$ cat src/rtl/uart_io_dev_if.sv
// MIO bus register-access signals for the UART peripheral.
// The CPU side drives the strobes; the peripheral returns registered read data.
interface uart_io_dev_if;
  logic        cs;
  logic        we;
  logic        rd;
  logic [1:0]  addr;
  logic [31:0] din;
  logic [31:0] dout;

  modport master (output cs, we, rd, addr, din, input dout);
  modport slave  (input cs, we, rd, addr, din, output dout);
endinterface

$ cat src/rtl/uart_io_dev.sv
// Memory-mapped UART: 16x-oversampled RX/TX, independent FIFOs, programmable
// divisor, loopback, FIFO flush and sticky error flags behind four registers.
module uart_io_dev #(
  parameter int DATA_BITS       = 8,
  parameter int RX_DEPTH        = 16,
  parameter int TX_DEPTH        = 16,
  parameter int DEFAULT_DIVISOR = 52
) (
  input  logic         clk,
  input  logic         clrn,
  uart_io_dev_if.slave bus,
  input  logic         uart_rx,
  output logic         uart_tx,
  output logic         rx_ready,
  output logic         tx_full
);

  localparam int DB  = DATA_BITS;
  localparam int RAW = $clog2(RX_DEPTH);
  localparam int TAW = $clog2(TX_DEPTH);
  localparam logic [3:0]  LAST_BIT = 4'(DATA_BITS - 1);
  localparam logic [15:0] DIV_RST  = 16'(DEFAULT_DIVISOR);

  typedef enum logic [1:0] {S_IDLE, S_START, S_DATA, S_STOP} frame_state_t;

  // ---------------------------------------------------------------- bus decode
  logic rd_en, wr_en, data_wr, div_wr, ctrl_wr;
  logic rx_flush, tx_flush, clr_err;
  logic unused_din;

  assign rd_en    = bus.cs & bus.rd & ~bus.we;
  assign wr_en    = bus.cs & bus.we;
  assign data_wr  = wr_en & (bus.addr == 2'd0);
  assign div_wr   = wr_en & (bus.addr == 2'd2);
  assign ctrl_wr  = wr_en & (bus.addr == 2'd3);
  assign rx_flush = ctrl_wr & bus.din[1];
  assign tx_flush = ctrl_wr & bus.din[2];
  assign clr_err  = ctrl_wr & bus.din[3];
  assign unused_din = ^bus.din[31:16];

  // ------------------------------------------------------ baud tick generator
  logic [15:0] div_q, cnt_q, div_m1;
  logic        tick;
  logic        loopback_q;

  assign div_m1 = (div_q == 16'd0) ? 16'd0 : div_q - 16'd1;
  assign tick   = (cnt_q == 16'd0);

  // NOTE: state registers use non-blocking assignments so every flop samples
  // pre-edge values regardless of block ordering.
  always_ff @(posedge clk or negedge clrn) begin
    if (!clrn) begin
      div_q      <= DIV_RST;
      cnt_q      <= DIV_RST - 16'd1;
      loopback_q <= 1'b0;
    end else begin
      if (div_wr) begin
        div_q <= bus.din[15:0];
        cnt_q <= (bus.din[15:0] == 16'd0) ? 16'd0 : bus.din[15:0] - 16'd1;
      end else if (tick) begin
        cnt_q <= div_m1;
      end else begin
        cnt_q <= cnt_q - 16'd1;
      end
      if (ctrl_wr) loopback_q <= bus.din[0];
    end
  end

  // ------------------------------------------------------------------ RX FIFO
  logic [DB-1:0] rx_mem [RX_DEPTH];
  logic [RAW:0]  rx_wr_q, rx_wr_d, rx_rd_q, rx_rd_d, rx_count;
  logic          rx_empty_q, rx_full_q, rx_push, rx_pop, rx_push_ok, rx_pop_ok;
  logic [DB-1:0] rx_head, rx_shift_q;

  // NOTE: every always_comb output gets a default first so no path can infer a latch.
  always_comb begin
    rx_pop_ok  = rx_pop & ~rx_empty_q;
    rx_push_ok = rx_push & (~rx_full_q | rx_pop_ok);
    rx_wr_d    = rx_wr_q + {{RAW{1'b0}}, rx_push_ok};
    rx_rd_d    = rx_rd_q + {{RAW{1'b0}}, rx_pop_ok};
    if (rx_flush) begin
      rx_wr_d = '0;
      rx_rd_d = '0;
    end
  end

  always_ff @(posedge clk or negedge clrn) begin
    if (!clrn) begin
      rx_wr_q    <= '0;
      rx_rd_q    <= '0;
      rx_empty_q <= 1'b1;
      rx_full_q  <= 1'b0;
    end else begin
      rx_wr_q    <= rx_wr_d;
      rx_rd_q    <= rx_rd_d;
      rx_empty_q <= (rx_wr_d == rx_rd_d);
      rx_full_q  <= (rx_wr_d[RAW] != rx_rd_d[RAW]) &&
                    (rx_wr_d[RAW-1:0] == rx_rd_d[RAW-1:0]);
    end
  end

  // NOTE: FIFO storage is deliberately not reset; the pointers alone define validity.
  always_ff @(posedge clk) begin
    if (rx_push_ok) rx_mem[rx_wr_q[RAW-1:0]] <= rx_shift_q;
  end

  assign rx_head  = rx_mem[rx_rd_q[RAW-1:0]];
  assign rx_count = rx_wr_q - rx_rd_q;

  // ------------------------------------------------------------------ TX FIFO
  logic [DB-1:0] tx_mem [TX_DEPTH];
  logic [TAW:0]  tx_wr_q, tx_wr_d, tx_rd_q, tx_rd_d, tx_count;
  logic          tx_empty_q, tx_full_q, tx_pop, tx_push_ok, tx_pop_ok;
  logic [DB-1:0] tx_head;

  always_comb begin
    tx_pop_ok  = tx_pop & ~tx_empty_q;
    tx_push_ok = data_wr & (~tx_full_q | tx_pop_ok);
    tx_wr_d    = tx_wr_q + {{TAW{1'b0}}, tx_push_ok};
    tx_rd_d    = tx_rd_q + {{TAW{1'b0}}, tx_pop_ok};
    if (tx_flush) begin
      tx_wr_d = '0;
      tx_rd_d = '0;
    end
  end

  always_ff @(posedge clk or negedge clrn) begin
    if (!clrn) begin
      tx_wr_q    <= '0;
      tx_rd_q    <= '0;
      tx_empty_q <= 1'b1;
      tx_full_q  <= 1'b0;
    end else begin
      tx_wr_q    <= tx_wr_d;
      tx_rd_q    <= tx_rd_d;
      tx_empty_q <= (tx_wr_d == tx_rd_d);
      tx_full_q  <= (tx_wr_d[TAW] != tx_rd_d[TAW]) &&
                    (tx_wr_d[TAW-1:0] == tx_rd_d[TAW-1:0]);
    end
  end

  always_ff @(posedge clk) begin
    if (tx_push_ok) tx_mem[tx_wr_q[TAW-1:0]] <= bus.din[DB-1:0];
  end

  assign tx_head  = tx_mem[tx_rd_q[TAW-1:0]];
  assign tx_count = tx_wr_q - tx_rd_q;

  // --------------------------------------------------------------- RX FSM
  frame_state_t rx_state_q;
  logic [3:0]   rx_tick_q, rx_bit_q;
  logic [1:0]   sync_q;
  logic         rx_prev_q, rx_in, rx_stop_sample, tx_q;

  assign rx_in          = loopback_q ? tx_q : sync_q[1];
  assign rx_stop_sample = tick & (rx_state_q == S_STOP) & (rx_tick_q == 4'd15);
  assign rx_push        = rx_stop_sample & rx_in;
  assign rx_pop         = rd_en & (bus.addr == 2'd0);

  always_ff @(posedge clk or negedge clrn) begin
    if (!clrn) begin
      sync_q     <= 2'b11;
      rx_prev_q  <= 1'b1;
      rx_state_q <= S_IDLE;
      rx_tick_q  <= '0;
      rx_bit_q   <= '0;
      rx_shift_q <= '0;
    end else begin
      sync_q    <= {sync_q[0], uart_rx};
      rx_prev_q <= rx_in;
      unique case (rx_state_q)
        S_IDLE: if (rx_prev_q && !rx_in) begin
          rx_state_q <= S_START;
          rx_tick_q  <= '0;
        end
        S_START: if (tick) begin
          // Mid-start-bit check rejects glitches shorter than half a bit.
          if (rx_tick_q == 4'd7) begin
            rx_state_q <= rx_in ? S_IDLE : S_DATA;
            rx_tick_q  <= '0;
            rx_bit_q   <= '0;
          end else begin
            rx_tick_q <= rx_tick_q + 4'd1;
          end
        end
        S_DATA: if (tick) begin
          if (rx_tick_q == 4'd15) begin
            rx_tick_q  <= '0;
            rx_shift_q <= {rx_in, rx_shift_q[DB-1:1]};
            if (rx_bit_q == LAST_BIT) rx_state_q <= S_STOP;
            else                      rx_bit_q   <= rx_bit_q + 4'd1;
          end else begin
            rx_tick_q <= rx_tick_q + 4'd1;
          end
        end
        S_STOP: if (tick) begin
          if (rx_tick_q == 4'd15) begin
            rx_state_q <= S_IDLE;
            rx_tick_q  <= '0;
          end else begin
            rx_tick_q <= rx_tick_q + 4'd1;
          end
        end
        default: rx_state_q <= S_IDLE;
      endcase
    end
  end

  // --------------------------------------------------------------- TX FSM
  frame_state_t tx_state_q;
  logic [3:0]   tx_tick_q, tx_bit_q;
  logic [DB-1:0] tx_shift_q;

  // A frame is started from IDLE, or straight out of the last stop tick so
  // back-to-back frames carry no idle gap.
  assign tx_pop = tick & ~tx_empty_q &
                  ((tx_state_q == S_IDLE) ||
                   ((tx_state_q == S_STOP) && (tx_tick_q == 4'd15)));

  always_ff @(posedge clk or negedge clrn) begin
    if (!clrn) begin
      tx_state_q <= S_IDLE;
      tx_tick_q  <= '0;
      tx_bit_q   <= '0;
      tx_shift_q <= '0;
      tx_q       <= 1'b1;
    end else begin
      unique case (tx_state_q)
        S_IDLE: begin
          tx_q <= 1'b1;
          if (tx_pop) begin
            tx_state_q <= S_START;
            tx_tick_q  <= '0;
            tx_shift_q <= tx_head;
            tx_q       <= 1'b0;
          end
        end
        S_START: if (tick) begin
          if (tx_tick_q == 4'd15) begin
            tx_state_q <= S_DATA;
            tx_tick_q  <= '0;
            tx_bit_q   <= '0;
            tx_q       <= tx_shift_q[0];
            tx_shift_q <= {1'b0, tx_shift_q[DB-1:1]};
          end else begin
            tx_tick_q <= tx_tick_q + 4'd1;
          end
        end
        S_DATA: if (tick) begin
          if (tx_tick_q == 4'd15) begin
            tx_tick_q <= '0;
            if (tx_bit_q == LAST_BIT) begin
              tx_state_q <= S_STOP;
              tx_q       <= 1'b1;
            end else begin
              tx_bit_q   <= tx_bit_q + 4'd1;
              tx_q       <= tx_shift_q[0];
              tx_shift_q <= {1'b0, tx_shift_q[DB-1:1]};
            end
          end else begin
            tx_tick_q <= tx_tick_q + 4'd1;
          end
        end
        S_STOP: if (tick) begin
          if (tx_tick_q == 4'd15) begin
            tx_tick_q <= '0;
            if (tx_pop) begin
              tx_state_q <= S_START;
              tx_shift_q <= tx_head;
              tx_q       <= 1'b0;
            end else begin
              tx_state_q <= S_IDLE;
            end
          end else begin
            tx_tick_q <= tx_tick_q + 4'd1;
          end
        end
        default: tx_state_q <= S_IDLE;
      endcase
    end
  end

  // ------------------------------------------------ sticky flags and read port
  logic        rx_ovr_q, frame_err_q, tx_ovf_q;
  logic [31:0] dout_q, status;

  assign status = {8'd0, 8'(tx_count), 8'(rx_count), 2'b00,
                   tx_ovf_q, frame_err_q, rx_ovr_q,
                   tx_empty_q & (tx_state_q == S_IDLE), tx_full_q, ~rx_empty_q};

  always_ff @(posedge clk or negedge clrn) begin
    if (!clrn) begin
      rx_ovr_q    <= 1'b0;
      frame_err_q <= 1'b0;
      tx_ovf_q    <= 1'b0;
      dout_q      <= '0;
    end else begin
      // A new error in the same cycle as clear_err still sets its flag.
      rx_ovr_q    <= (rx_ovr_q    & ~clr_err) | (rx_push & ~rx_push_ok);
      frame_err_q <= (frame_err_q & ~clr_err) | (rx_stop_sample & ~rx_in);
      tx_ovf_q    <= (tx_ovf_q    & ~clr_err) | (data_wr & ~tx_push_ok);
      if (rd_en) begin
        unique case (bus.addr)
          2'd0: dout_q <= rx_empty_q ? 32'd0 : 32'(rx_head);
          2'd1: dout_q <= status;
          2'd2: dout_q <= {16'd0, div_q};
          2'd3: dout_q <= {31'd0, loopback_q};
          default: dout_q <= '0;
        endcase
      end
    end
  end

  assign bus.dout = dout_q;
  assign uart_tx  = tx_q;
  assign rx_ready = ~rx_empty_q;
  assign tx_full  = tx_full_q;

endmodule
$ cat src/flat_wrapper.sv
// flat-port wrapper written by rule: the top's interface ports become plain ports
module uart_io_dev_flat 
#(
  parameter int DATA_BITS       = 8,
  parameter int RX_DEPTH        = 16,
  parameter int TX_DEPTH        = 16,
  parameter int DEFAULT_DIVISOR = 52
)
  (clk, clrn, uart_rx, uart_tx, rx_ready, tx_full, bus_cs, bus_we, bus_rd, bus_addr, bus_din, bus_dout);
  uart_io_dev_if bus_i ();
  input  logic clk;
  input  logic clrn;
  input  logic uart_rx;
  output logic uart_tx;
  output logic rx_ready;
  output logic tx_full;
  input wire logic [$bits(bus_i.cs)-1:0] bus_cs;
  input wire logic [$bits(bus_i.we)-1:0] bus_we;
  input wire logic [$bits(bus_i.rd)-1:0] bus_rd;
  input wire logic [$bits(bus_i.addr)-1:0] bus_addr;
  input wire logic [$bits(bus_i.din)-1:0] bus_din;
  output wire logic [$bits(bus_i.dout)-1:0] bus_dout;
  assign bus_i.cs = bus_cs;
  assign bus_i.we = bus_we;
  assign bus_i.rd = bus_rd;
  assign bus_i.addr = bus_addr;
  assign bus_i.din = bus_din;
  assign bus_dout = bus_i.dout;
  uart_io_dev #(.DATA_BITS(DATA_BITS), .RX_DEPTH(RX_DEPTH), .TX_DEPTH(TX_DEPTH), .DEFAULT_DIVISOR(DEFAULT_DIVISOR)) u_core (.clk(clk), .clrn(clrn), .bus(bus_i), .uart_rx(uart_rx), .uart_tx(uart_tx), .rx_ready(rx_ready), .tx_full(tx_full));
endmodule
$ cat config.mk
export PLATFORM = asap7
export DESIGN_NAME = uart_io_dev_flat
export DESIGN_NICKNAME = d
export VERILOG_FILES = /design/src/rtl/uart_io_dev_if.sv /design/src/rtl/uart_io_dev.sv /design/src/flat_wrapper.sv
export SDC_FILE = /design/constraint.sdc
export NUM_CORES = 1
export LEC_CHECK = 0
export ABC_AREA = 1
export BUFFER_PORTS_ARGS = -buffer_cell BUFx2_ASAP7_75t_R
export CAP_MARGIN = 20
export CORE_MARGIN = 0.5
export CORE_UTILIZATION = 55
export CORNER = TC
export CTS_BUF_LIST = BUFx2_ASAP7_75t_R
export DETAILED_ROUTE_END_ITERATION = 10
export PLACE_DENSITY = 0.71
export SETUP_SLACK_MARGIN = 10.0
export SLEW_MARGIN = 25
export SYNTH_ARGS = -nofsm -noshare
export SYNTH_HDL_FRONTEND = slang
export SYNTH_SLANG_ARGS = --single-unit
$ cat constraint.sdc
# times in ps, capacitances in fF
create_clock -name clk -period 565 [get_ports clk]
set_input_delay 141.25 -clock clk [delete_from_list [all_inputs] [get_ports clk]]
set_output_delay 141.25 -clock clk [all_outputs]
set_load 2 [all_outputs]
---- Word level (Yosys, flattened, before mapping) ----
Memories as Yosys holds them, arrays and structs flattened.
Cells that the tools add are included.
operators by class
  add/subtract/negate cells ............... 13
  equality and inequality tests ........... 41
  muxes and demuxes ....................... 76
  bitwise logic cells ..................... 40
  reduce and logical (&&, ||, !) cells .... 25
operators by type and width
  operator                                            number
  case mux 32 bit (4 select lines)                    1
  two-way mux 4 bit                                   18
  two-way mux 8 bit                                   9
  two-way mux 16 bit                                  4
  zero test 16 bit                                    3
  subtractor 16 x 1 -> 16 bit, second input constant  3
  two-way mux 2 bit                                   17
  != test 2 x 1 -> 1 bit, second input constant       17
  case mux 8 bit (4 select lines)                     1
  bitwise AND 1 bit                                   26
  case mux 4 bit (2 select lines)                     3
  adder 5 x 1 -> 5 bit                                4
  two-way mux 5 bit                                   4
  adder 4 x 1 -> 4 bit, second input constant         4
  case mux 2 bit (4 select lines)                     2
  AND reduction 8 bit                                 2
  two-way mux 1 bit                                   15
  AND reduction 7 bit                                 2
  == test 2 bit, second input constant                6
  == test 4 x 3 -> 1 bit, second input constant       3
  case mux 4 bit (3 select lines)                     1
  AND reduction 6 bit                                 2
  == test 5 bit                                       2
  subtractor 5 bit                                    2
  17 further kinds                                    44
word-level totals
  bits in registers ....................... 132
  RAM bits ................................ 256
  input port bits ......................... 40
  output and inout bits ................... 35
  logic and storage cells ................. 223
  memories kept ........................... 2
memory list
  name           words  bits a word  read ports  clocked after memory_dff  wr ports  RTL line            text
  u_core.rx_mem  16     8            1           0                         1         uart_io_dev.sv:70   logic [DB-1:0] rx_mem [RX_DEPTH];
  u_core.tx_mem  16     8            1           0                         1         uart_io_dev.sv:111  logic [DB-1:0] tx_mem [TX_DEPTH];

---- Longest topological paths before layout ----
Gate-level depths: netlist of the first run.
  word-level depth ........................ 11
  gate-level depth with buffers ........... 14
  gate-level depth less buffers ........... 14

---- Least setup slack after synthesis of the first run ----
OpenSTA, ideal clock, no wires.
  path type ............................... input to register
  start point ............................. in bus_din[2]
  end point ............................... reg u_core.cnt_q[1]
  library setup time ...................... 28.3 ps
  data arrival time ....................... 440.7 ps
  data required time ...................... 536.7 ps
  setup slack ............................. 96.0 ps
  stages .................................. 12
  path buffers ............................ 2
  cell sequence ........................... BUFx2 > INVx1 > NAND2x1 > OR3x1 > OR4x1 > NOR3x1 > NAND3x1 > NOR2x1 > NAND3x1 > BUFx2 > NAND2x1 > OAI21x1
between the ends
  cells in the longest elaborated chain, start to end .. 3
ends and longest elaborated chain
  what                    RTL line            text
  start: declaration      flat_wrapper.sv:21  input wire logic [$bits(bus_i.din)-1:0] bus_din;
  zero test 16 bit        uart_io_dev.sv:59   cnt_q <= (bus.din[15:0] == 16'd0) ? 16'd0 : bus.din[15:0] - 16'd1;
  two-way mux 16 bit      uart_io_dev.sv:59
  two-way mux 16 bit      uart_io_dev.sv:57   if (div_wr) begin
  end signal: assignment  uart_io_dev.sv:59
  end signal: assignment  uart_io_dev.sv:61   cnt_q <= div_m1;
  end signal: assignment  uart_io_dev.sv:63   cnt_q <= cnt_q - 16'd1;
  end: declaration        uart_io_dev.sv:42   logic [15:0] div_q, cnt_q, div_m1;
Every way passes these cells.
A chain may end at the register's enable or synchronous reset.

---- Worst setup path after layout of the first run ----
  start point ............................. reg u_core.cnt_q[0]
  end point ............................... reg u_core.tx_full_q (netlist: u_core.tx_full)
between the ends
  cells in the longest elaborated chain, start to end .. 10
  elaborated cells between the ends (all ways) .. 13
  those cells by class .................... add/sub: 2; eq/ne: 2; mux: 2; bitwise: 5; reduce/logical: 2
ends and longest elaborated chain
  what                                                   RTL line                                text
  start signal: assignment                               uart_io_dev.sv:54                       cnt_q <= DIV_RST - 16'd1;
  start signal: assignment                               uart_io_dev.sv:59
  start signal: assignment                               uart_io_dev.sv:61
  zero test 16 bit *                                     uart_io_dev.sv:47                       assign tick = (cnt_q == 16'd0);
  bitwise AND 1 bit * (2 in a row)                       uart_io_dev.sv:216                      assign tx_pop = tick & ~tx_empty_q &
  bitwise AND 1 bit *                                    uart_io_dev.sv:117                      tx_pop_ok = tx_pop & ~tx_empty_q;
  OR 1 bit                                               uart_io_dev.sv:118                      tx_push_ok = data_wr & (~tx_full_q | tx_pop_ok);
  bitwise AND 1 bit                                      uart_io_dev.sv:118
  adder 5 x 1 -> 5 bit                                   uart_io_dev.sv:119                      tx_wr_d = tx_wr_q + {{TAW{1'b0}}, tx_push_ok};
  two-way mux 5 bit                                      uart_io_dev.sv:121                      if (tx_flush) begin
  == test 4 bit / != test 1 bit (equally long branches)  uart_io_dev.sv:138, uart_io_dev.sv:137
  logical AND 1 bit *                                    uart_io_dev.sv:137                      tx_full_q <= (tx_wr_d[TAW] != tx_rd_d[TAW]) &&
  end signal: assignment                                 uart_io_dev.sv:137
  end: declaration                                       uart_io_dev.sv:113                      logic tx_empty_q, tx_full_q, tx_pop, tx_push_ok, tx_pop_ok;
Every way passes the cells marked *; elsewhere a longest branch is shown, timed or not.

==> results of run 1 <==
[sequential cells by signal, indices dropped and copies added (netlist names), 2 cells and up]
register / flops
u_core.rx_shift_q: 8
u_core.tx_bit_q: 4
u_core.tx_tick_q: 4
u_core.cnt_q: 16
u_core.rx_bit_q: 4
u_core.bus.dout: 21
u_core.tx_wr_q: 5
u_core.rx_tick_q: 4
u_core.div_q: 16
u_core.rx_mem: 128
u_core.rx_state_q: 2
u_core.tx_rd_q: 5
u_core.tx_mem: 128
u_core.sync_q: 2
u_core.tx_state_q: 2
u_core.rx_rd_q: 5
u_core.rx_wr_q: 5
u_core.tx_shift_q: 8
[worst max-delay path: cells and delay by family, from the launching register on]
| family | cells | cell delay (ps) |
|---|---|---|
| xor+xnor | 1 | 36 |
| simple gates | 10 | 288 |
| compound gates | 2 | 55 |
| flops | 1 | 79 |
[per-layer routing]
metal	vias to the layer above	track usage [%]
M6	0	0
M3	1137	25.57
M1	7374	-
M2	10640	30.24
M4	181	2.198
M7	-	0
M5	0	3.100
[cell usage in the layout (no fill, tap or decap), types with 43 or more instances in the layout]
cell                       n
OAI21x1_ASAP7_75t_R       59
AO21x1_ASAP7_75t_R       541
AOI21x1_ASAP7_75t_R       64
AND3x1_ASAP7_75t_R        60
NAND2x1_ASAP7_75t_R      166
DFFASRHQNx1_ASAP7_75t_R  121
DFFHQNx1_ASAP7_75t_R     256
TIEHIx1_ASAP7_75t_R      121
AND2x2_ASAP7_75t_R        43
BUFx2_ASAP7_75t_R        160
INVx1_ASAP7_75t_R        149
NOR2x1_ASAP7_75t_R       234
BUFx3_ASAP7_75t_R         46
OA21x2_ASAP7_75t_R       135
[area by class of cell]
type | count | area share (%)
multi-input cells | 1466 | 47.89
clock buffers | 114 | 2.790
inverters | 153 | 2.266
well taps | 166 | 1.625
clock inverters | 10 | 0.2105
tie cells | 132 | 1.938
flip-flops and latches | 377 | 40.46
repair buffers | 96 | 2.815
[stage by stage]
step / instance area [µm²] / util, % / cells
2_1_floorplan: 287.5 / - / 2289
3_3_place_gp: 288.2 / 56.97 / 2388
3_5_place_dp: 288.2 / 56.97 / 2388
4_1_cts: 297.1 / 58.73 / 2512
5_1_grt: 297.9 / 58.88 / 2514
6_report: 297.9 / 58.88 / 2514
[worst paths after layout]
path,startpoint,end,depth (start not counted)
setup / recovery,u_core.cnt_q[0]$_DFF_PN1_,u_core.tx_full$_DFF_PN0_,13
hold reg to reg,u_core.sync_q[0]$_DFF_PN1_,u_core.sync_q[1]$_DFF_PN1_,1
hold / removal,clrn,u_core.tx_bit_q[1]$_DFFE_PN0P_,1
setup reg to reg,u_core.cnt_q[0]$_DFF_PN1_,u_core.tx_full$_DFF_PN0_,13
max in group asynchronous,clrn,u_core.rx_wr_q[4]$_DFF_PN0_,4
min in group clk,uart_rx,u_core.sync_q[0]$_DFF_PN1_,1
[logic make-up after synthesis]
| group | after synthesis | synth area share (%) |
|---|---|---|
| AOI/OAI and AO/OA | 848 | 29.11 |
| xor gates and xnor gates | 28 | 1.599 |
| adders and majority gates | 6 | 0.4346 |
| buffers and inverters | 314 | 6.581 |
| DFF | 377 | 42.77 |
| other | 2 | 0.03104 |
| and+or+nand+nor | 584 | 19.48 |
[report_power, final]
group	internal, mW	switching [mW]	total, mW
clock network	0.202	0.293	0.495
registers	0.908	0.103	1.01
logic	0.434	0.464	0.899
==> results, run 1 <==
- The count of final setup violators is 0.
- In the finished design, the share of the clock period the worst path needs comes to between 80% and 90%.
- The library cell contributing the largest single delay on the critical path is DFFASRHQNx1_ASAP7_75t_R.
- The H-tree was split into 3 levels.
- Entering global routing, the biggest net connects ~80 pins.
- For the finished layout, the period the worst path requires is 485.3 ps.
- In this run the power density over the cells is 8077 nW/µm².
- The cell count after synthesis is around 2200.
- The top metal layer carrying routed signals is M5.
- The most used cell along the critical path is NAND2x2_ASAP7_75t_R.
- The routed length per instance is between 2 and 2.5 µm.
- The die is 23.64 µm wide.
- The root buffer cell chosen for the clock tree is BUFx2_ASAP7_75t_R.
- The total routed wirelength is 5784 µm.
- The number of max-cap violations is 0.
- The highest ir drop seen on vdd is about 4.4 mV.
- The number of gates resized after CTS was 0.
- In the routed layout, each cell is associated on average with a via count of around 7.7.
- Walking the worst path, the cells encountered are NAND2x2, NOR2x2, NAND2x2, NOR3x2, NAND2x2, AOI21x1, NAND2x2, NOR2x2, NAND2x2, AND2x2, OAI21x1, XOR2x2, NOR2x2.
- The total grt overflow is 0.
- In this run the static leakage power is 240.2 nW.
- A synthesized cell averages 0.1305 µm².
- The clock passes through at most 3 buffers.
- The area occupied by multi-input gates is 142.7 µm².
- The startpoint kind of the worst setup timing path is a flop.
- The post-CTS clock slew at the launch and capture registers of the worst setup and hold paths is 25 ps.
- In this run, synthesis produced a sequential element count of 377.
- The commonest cells after synthesis are AO21x1_ASAP7_75t_R, DFFHQNx1_ASAP7_75t_R, NOR2x1_ASAP7_75t_R, NAND2x1_ASAP7_75t_R, BUFx2_ASAP7_75t_R.
- Setup repair after global routing left no endpoint under its margin.
- The most common flop cell mapped by yosys is DFFHQNx1_ASAP7_75t_R.
- The total power draw is around 2.4 mW.
- Along the worst path, the maximum fanout reaches 13.
- The pre-antenna-repair detailed-routing pass consisted of 4 iterations.
- The setup slack of the most critical reg-to-reg path is 80 ps.
- The data arrival time at the worst-slack endpoint is about 570 ps.
- The min-delay analysis places its worst path in the category input port to asynchronous set/reset pin.
- The maximum clock frequency is 2061 MHz.
- The clock net in this run drives a total of 377 sinks.
- The share of synthesized area in the top cell type comes to between 20% and 30%.
- The worst-case setup margin in the final layout is 79.69 ps.
- The slew at the pin with the worst max-slew slack is 220.4 ps.
- Before CTS, the worst setup slack after placement is around 49 ps.
- During I/O placement, the number of pins put on the boundary was 75.
- In the final layout, flip-flops and latches occupy between 100 and 150 µm².
- The core region is 505.8 µm².
- On the final layout, the worst hold slack is 27.16 ps.
- The count of buffers from port buffering is 47.
- The biggest cell delay along the critical path is ~80 ps.
- The floorplan step defined a die boundary enclosing 558.6 µm².
- The number of design rule violations left after detail routing is 0.
- The number of hold violations in the final report is 0.
- The final route contains 19330 vias.
- The wire length of the first global-routing pass is 9020 µm.
- The placer's final routability congestion estimate is roughly 0.58.
- The M3 wire length is approximately 2900 µm.
- The worst setup path is of the flop to flop kind.
- The setup clock skew after layout is ~13 ps.
- STA puts the critical path data required time at ~650 ps.
- The M4 layer wire length in the routed design is 549 µm.
- The clock buffer count from CTS is slightly below 70.
- The post-route antenna net violation count is 0.
- Once the floorplan was initialized, standard cells occupied between 50% and 60% of the core.
- The worst slew margin relative to its limit is between 30% and 40%.
- The cell area that synthesis handed to floorplanning was 281.8 µm².
- After synthesis, the cell types taking the most area are DFFHQNx1_ASAP7_75t_R, AO21x1_ASAP7_75t_R, DFFASRHQNx1_ASAP7_75t_R.
- In this run the post-CTS setup repair buffer count came out at 0.
- The filler cell count in the final layout is 2653.
- Hold repair after CTS inserted 0 buffers.
- The initialized floorplan defines between 80 and 90 standard-cell rows.
- The final total negative setup slack is 0 ps.
- The flow ran to the end, and the final reports show no timing, DRC or antenna violations.
- The fraction of synthesis flops using an asynchronous set or reset pin is 32.10%.
- The wire-length estimate of the detail-placed layout is 3831 µm.
- The max-slew violation count is 0.
- The area added between synthesis and finish is 5.697%.
- The wire length the detailed router placed on M2 is 2191 µm.
- By instance count, the leading cell after synthesis is AO21x1_ASAP7_75t_R.
- The total routing resource utilization after global routing is 12.52%.
- Of all cell types, the one taking the most synthesized area is DFFHQNx1_ASAP7_75t_R.
- Cells with a size suffix above 1 make up 19.97% of the layout.
- The number of unique standard cell types used by synthesis is 38.
- From bottom edge to top edge, the die measures 23.64 µm.
- For this run, the number of Yosys warnings is 1.
- The category of the worst setup path capture point is a flop.
- The number of nets in the layout is ~2300.
- After synthesis, flip-flops and latches occupy 42.77% of the total area.
- The DRC marker count from the first detailed-route iteration is 460.
- The number of global-route vias before repair is 17370.
- The antenna diode count is 0.
- The clock tree from TritonCTS is built.
- The clock reaches the later pin of the worst-skew pair after 111 ps.
Note: power is estimated with default switching activity, not from simulation.
==> inputs of run 2 (changes only) <==
MAX_ROUTING_LAYER = M5   (was unset)
==> run 2 against run 1 <==
Net effect:
- critical endpoint unchanged
- sequential share of layout area increased by 0.067 points
- largest power group unchanged
- flip-flop and latch count unchanged
- clock skew is 2.3 ps higher
- sequential power hardly changed
- utilization decreased by 0.098 points
- non-clock buffer count unchanged
- worst hold slack lost 2.1 ps
- register-to-register slack hardly changed
- worst setup slack improved by 0.49 ps
==> results, run 2 (synthesized netlist as in run 1, its figures left out) <==
- Post-CTS repair changed the size of 0 cells.
- The part of the total power dissipated in sequential elements is a little over two fifths.
- The slew at the pin with the worst max-slew slack is 211.3 ps.
- The top-level port count is 75.
- The number of global-route vias before repair was ~17000.
- The total routing resource utilization after global routing is about 16%.
- Once the floorplan was initialized, standard cells occupied 55.71% of the core.
- The worst hold margin is 25.03 ps.
- The placed instance area is 288.1 µm².
- Once layout is done, the placed cells without fillers occupy ~300 µm².
- The wire length of the first global-routing pass is 9064 µm.
- Buffers inserted during clock tree synthesis total 69.
- The routed length per instance is 2.319 µm.
- The number of standard cells in the layout, taps in and fillers out is 2504.
- Of all nets on the critical path, the largest fanout is 13.
- The chip width is 23.64 µm.
- The number of hold violations in the final report is 0.
- Setup repair after global routing left no endpoint under its margin.
- The congestion estimate from routability-driven global placement came to approximately 0.64.
- The count of final setup violators is 0.
- The most numerous cell type found on the critical path is NAND2x2_ASAP7_75t_R.
- The path class of the tightest hold or removal check is input port to asynchronous set/reset pin.
- The total number of vias is around 19000.
- The worst setup path is launched from a flop.
- Clock latency on the worst-skew pair, taken at its later pin, is 114 ps.
- Net switching is 35.96% of the power.
- The clock period minus worst slack is 484.8 ps.
- The root buffer cell chosen for the clock tree is BUFx2_ASAP7_75t_R.
- The average vias per placed instance is between 7 and 8.
- Across the whole layout, storage elements account for 120.5 µm².
- The clock tree buffer depth is 3.
- The DRC marker count from the first detailed-route iteration is about 370.
- The antenna diode count is 0.
- The count of buffers from port buffering is 47.
- Per report_power, the combinational group accounts for 37.7% of the total.
- The count of clock tree sinks is 377.
- The worst setup path is captured at a flop.
- Of the cells placed in the final design, the portion with a size suffix greater than 1 is between 10% and 20%.
- The most frequent standard cell in the layout excluding fill and tap cells is AO21x1_ASAP7_75t_R.
- The power density over the cells is ~8000 nW/µm².
- VDD sags by at most roughly 3.6 mV.
- At the worst endpoint, the required time is 658 ps.
- The count of standard-cell rows is between 80 and 90.
- Compared with the post-synthesis result, the final layout area differs by 5.521%.
- Summed over all layers, the routed wires come to between 5000 and 6000 µm.
- In the finished design, the share of the clock period the worst path needs comes to 85.81%.
- The leakage power total is 239.8 nW.
- Entering global routing, the biggest net connects 77 pins.
- The HPWL reported at the end of detailed placement is 3853 µm.
- Headroom to the max-slew limit came out at about a third.
- The die is 23.64 µm tall.
- Prior to clock tree synthesis, the placed netlist has a worst setup slack of ~49 ps.
- Measured on the finished design, the core utilization comes to 58.79%.
- Including well taps, the total number of placed cells is 2387.
- The total grt overflow is 0.
- The area occupied by multi-input gates is 142.7 µm².
- Counting the fill cells in the layout gives 2698.
- The total power draw is 2.387 mW.
- The data arrival time at the worst-slack endpoint is 577 ps.
- After detailed routing, the number of remaining DRC violations is 0.
- The internal cell power is roughly 1.5 mW.
- On the worst path, the slowest cell contributes a delay of 79 ps.
- In this run the post-CTS setup repair buffer count came out at 0.
- The area enclosed by the die boundary is approximately 560 µm².
- On the critical path, the stage with the largest delay is an instance of DFFASRHQNx1_ASAP7_75t_R.
- The final total negative setup slack is 0 ps.
- In the layout the commonest cells are AO21x1_ASAP7_75t_R, DFFHQNx1_ASAP7_75t_R, NOR2x1_ASAP7_75t_R.
- The H-tree generated during clock tree synthesis spans 3 levels.
- The standard cell core area is 505.8 µm².
- The part of the total power dissipated in the clock network is 19.8%.
- The number of nets in the layout is 2341.
- The post-CTS clock slew at the launch and capture registers of the worst setup and hold paths is 27 ps.
- The max-slew violation count is 0.
- In this run the power spent charging and discharging nets is 0.8583 mW.
- The clock tree from TritonCTS is built.
- The number of max-cap violations is 0.
- The maximum clock frequency is 2063 MHz.
- The flow ran to the end, and the final reports show no timing, DRC or antenna violations.
- The quantity of hold-fixing buffers added after cts is 0.
- Walking the worst path, the cells encountered are NAND2x2, NOR2x2, NAND2x2, NOR3x2, NAND2x2, AOI21x1, NAND2x2, NOR2x2, NAND2x2, AND2x2, OAI21x1, XOR2x2, NOR2x2.
- The post-route antenna net violation count is 0.
- The kind of critical path is flop to flop.
- The worst-case setup margin in the final layout is 80.18 ps.
- Between clock sinks in the finished design, the worst skew comes to about 15 ps.
- The count of TritonRoute iterations in the first routing pass is 4.
run 2: critical path, delay by kind of cell, from the launching register on:
| kind | cells | cell delay (ps) |
|---|---|---|
| and+or+nand+nor | 10 | 287 |
| DFF | 1 | 79 |
| AOI/OAI and AO/OA | 2 | 55 |
| xor gates and xnor gates | 1 | 37 |
run 2: power groups by stage:
stage                     Sequential [mW]  Clock, mW  Combinational [mW]
after floorplan                      1.01          0               0.809
after global placement               1.04          0               0.882
after detailed placement             1.04          0               0.890
after CTS                            1.01      0.476               0.893
after global routing                 1.02      0.506               0.942
final                                1.01      0.472               0.900
run 2: layer usage:
layer  vias up  routed length, µm  track usage, %
M4         150                561           3.019
M1        7361                  -               -
M3        1050               2929           26.40
M6           0                  0               -
M5           0                143           2.824
M2       10510               2172           29.36
M7           -                  0               -
run 2: path summary, 6_finish.rpt:
path	cells past startpoint	slack [ps]	start	to
min	1	25	clrn	u_core.tx_shift_q[7]$_DFFE_PN0P_
max in group asynchronous	4	382	clrn	u_core.rx_rd_q[1]$_DFF_PN0_
min reg2reg	1	41	u_core.sync_q[0]$_DFF_PN1_	u_core.sync_q[1]$_DFF_PN1_
min in group clk	1	29	uart_rx	u_core.sync_q[0]$_DFF_PN1_
max reg2reg	13	80	u_core.cnt_q[0]$_DFF_PN1_	u_core.tx_full$_DFF_PN0_
max	13	80	u_core.cnt_q[0]$_DFF_PN1_	u_core.tx_full$_DFF_PN0_
run 2: layout make-up:
cell class | count | area share (%)
inverters | 153 | 2.270
well taps | 166 | 1.628
tie cells | 132 | 1.942
flip-flops and latches | 377 | 40.53
clock inverters | 13 | 0.2844
multi-input cells | 1466 | 47.97
repair buffers | 96 | 2.898
clock buffers | 101 | 2.476
==> inputs of run 3 (changes only) <==
--- a/config.mk
+++ b/config.mk
@@ -9,3 +9,2 @@
 export BUFFER_PORTS_ARGS = -buffer_cell BUFx2_ASAP7_75t_R
-export CAP_MARGIN = 20
 export CORE_MARGIN = 0.5
==> constraint.sdc (replaced) <==
# times in ps, capacitances in fF
create_clock -name clk -period 480 [get_ports clk]
set_input_delay 96 -clock clk [delete_from_list [all_inputs] [get_ports clk]]
set_output_delay 96 -clock clk [all_outputs]
set_load 2 [all_outputs]
==> run 3 against run 2 <==
Net effect:
- clock skew shrank 4.1 ps
- worst setup slack lost 56 ps
- total power grew 18%
- sequential share of layout area shrank 0.28 points
- final cell count grew 1.2%
- fmax grew 6.3%
- clock power grew 20%
- final area grew 0.69%
- worst hold slack lost 11 ps
- utilization grew 0.40 points
- flip-flop and latch count is the same
- largest power group unchanged
==> results, run 3 (synthesized netlist as in run 1, its figures left out) <==
- The flow ran to the end, and the final reports show no timing, DRC or antenna violations.
- The data arrival time at the worst-slack endpoint is 545 ps.
- The final critical-path share of the clock period is 95.03%.
- The number of hold violations in the final report was 0.
- The clock period minus worst slack is roughly 460 ps.
- The data required time at the worst endpoint is 569 ps.
- The cell chosen for the clock root is BUFx2_ASAP7_75t_R.
- Once the floorplan was initialized, standard cells occupied 55.71% of the core.
- Across the run, the number of max-cap violations was 0.
- The top metal layer carrying routed signals is M5.
- The largest net degree at the start of global routing is 77.
- The antenna diode count is 0.
- The count of clock tree sinks is 377.
- The clock tree from TritonCTS is built.
- The area added between synthesis and finish is 6.245%.
- The total routed wirelength is 5758 µm.
- The die is 23.64 µm wide.
- The standard cell core area is 505.8 µm².
- The total non-filler cell area in the finished layout is 299.4 µm².
- The final total negative setup slack is 0 ps.
- IR analysis of the VDD net gives a maximum drop of 5.138 mV.
- The number of global-route vias before repair is around 17000.
- The post-route antenna net violation count is 0.
- For this design the static power due to leakage is 243.1 nW.
- The number of resized instances in the post-cts repair step is 0.
- The die height is roughly 24 µm.
- The wire length the detailed router placed on M2 is approximately 2200 µm.
- The detailed router placed 19290 vias in this run.
- The maximum clock frequency is about 2200 MHz.
- The design draws 2.823 mW.
- The placer's final routability congestion estimate is 0.6402.
- The number of nets in the layout is 2365.
- In this run the deepest clock path goes through 3 buffers.
- The worst slew margin relative to its limit is 39.27%.
- The M3 wire length is 2851 µm.
- The total overflow left after global routing is 0.
- The M4 layer wire length in the routed design is 530 µm.
- The wire length of the first global-routing pass is 8937 µm.
- For the pin with the worst max-slew slack, the measured transition is 194.3 ps.
- Using the TritonRoute via totals, the vias-per-cell ratio works out to 7.615.
- The clock tree synthesis step divided the H-tree into 3 levels.
- The HPWL reported at the end of detailed placement is 3847 µm.
- The setup path with the least slack is of type flop to flop.
- The top cell types in the final layout, fill and taps aside, are AO21x1_ASAP7_75t_R, DFFHQNx1_ASAP7_75t_R, NOR2x1_ASAP7_75t_R.
- Setup repair after global routing left no endpoint under its margin.
- Clock-pin slew was measured on the worst setup and hold paths at about 25 ps.
- The worst setup path is captured at a flop.
- The path class of the lowest-slack min-delay path is input port to flop.
- The tightest hold path in the finished design has a slack of 14.07 ps.
- The number of design rule violations left after detail routing is 0.
- For this design the ratio of total power to cell area is 9430 nW/µm².
- The count of standard-cell rows is 83.
- The max-slew violation count is 0.
- Global routing consumed, over all layers together, roughly 16% of the routing resources.
- The area enclosed by the die boundary is around 560 µm².
- The post-route netlist has between 20% and 30% of its cells at a drive strength greater than 1.
- The DRC marker count from the first detailed-route iteration is 444.
- The count of TritonRoute iterations in the first routing pass is 6.
- In this run the count of I/O pins placed on the die edge is 75.
- Along the worst path, the maximum fanout reaches 13.
- After detailed routing, the average wire length per cell comes to 2.273 µm.
- Setup violations remaining at the end of the flow were counted as 0.
- The placed instance area is 289.9 µm².
- The setup clock skew after layout is 10.96 ps.
- The later pin in the worst-skew pair is clocked with a latency of around 110 ps.
- The clock buffer count from CTS is 69.
- The worst register-to-register path has a setup slack of 24 ps.
- The worst setup path is launched from a flop.
- Leaving out fill and tap cells, the most frequent cell in the layout is AO21x1_ASAP7_75t_R.
- The count of buffers from port buffering is 47.
run 3: worst paths after layout:
kind	cells after the start	from	to
min in group asynchronous	3	clrn	u_core.tx_shift_q[6]$_DFFE_PN0P_
max in group asynchronous	5	clrn	u_core.rx_wr_q[2]$_DFF_PN0_
worst min register to register	1	u_core.sync_q[0]$_DFF_PN1_	u_core.sync_q[1]$_DFF_PN1_
worst min-delay path	3	bus_din[2]	u_core.tx_mem[15][2]$_DFFE_PP_
worst max register to register	13	u_core.cnt_q[0]$_DFF_PN1_	u_core.tx_full$_DFF_PN0_
worst max-delay path	13	u_core.cnt_q[0]$_DFF_PN1_	u_core.tx_full$_DFF_PN0_
run 3: stage by stage:
| stage | utilization (%) | instances | setup WS, ps |
|---|---|---|---|
| global placement | 57.31 | 2406 | 31.57 |
| floorplan | - | 2289 | 48.61 |
| finish | 59.19 | 2533 | 23.84 |
| global route | 59.19 | 2533 | 9.931 |
| CTS | 59.03 | 2527 | 24.92 |
| detailed placement | 57.31 | 2406 | 29.23 |
run 3: critical path, cell delays in order (launching register included):
cell                     delay, ps
DFFASRHQNx1_ASAP7_75t_R         77
NAND2x2_ASAP7_75t_R             26
NOR2x2_ASAP7_75t_R              25
NAND2x2_ASAP7_75t_R             36
NOR3x2_ASAP7_75t_R              26
NAND2x2_ASAP7_75t_R             17
AOI21x1_ASAP7_75t_R             31
NAND2x2_ASAP7_75t_R             32
NOR2x2_ASAP7_75t_R              37
NAND2x2_ASAP7_75t_R             28
AND2x2_ASAP7_75t_R              28
OAI21x1_ASAP7_75t_R             17
XOR2x2_ASAP7_75t_R              36
NOR2x2_ASAP7_75t_R              10
run 3: layout make-up:
class	count	area, µm²
clock inverters	12	0.7290
well taps	166	4.841
flip-flops and latches	377	120.5
multi-input cells	1466	142.7
clock buffers	107	7.800
repair buffers	120	10.34
fillers	2656	206.4
tie cells	132	5.774
inverters	153	6.751
run 3: where the power goes:
part           internal [mW]  switching (mW)  total [mW]
Sequential              1.07           0.112        1.18
Combinational          0.518           0.558        1.08
Clock                  0.225           0.341       0.566
run 3: per-layer routing:
metal | up-vias | track usage [%]
M1 | 7414 | -
M4 | 151 | 2.594
M3 | 1047 | 25.18
M5 | 0 | 2.484
M7 | - | -
M6 | 0 | -
M2 | 10680 | 30.53
run 3: what timing repair did:
action / in CTS / in global routing
endpoints found under the setup margin: 0 / 1
setup buffers: 0 / 1
hold buffers: 2 / 4
endpoints found under the hold margin: 1 / 31
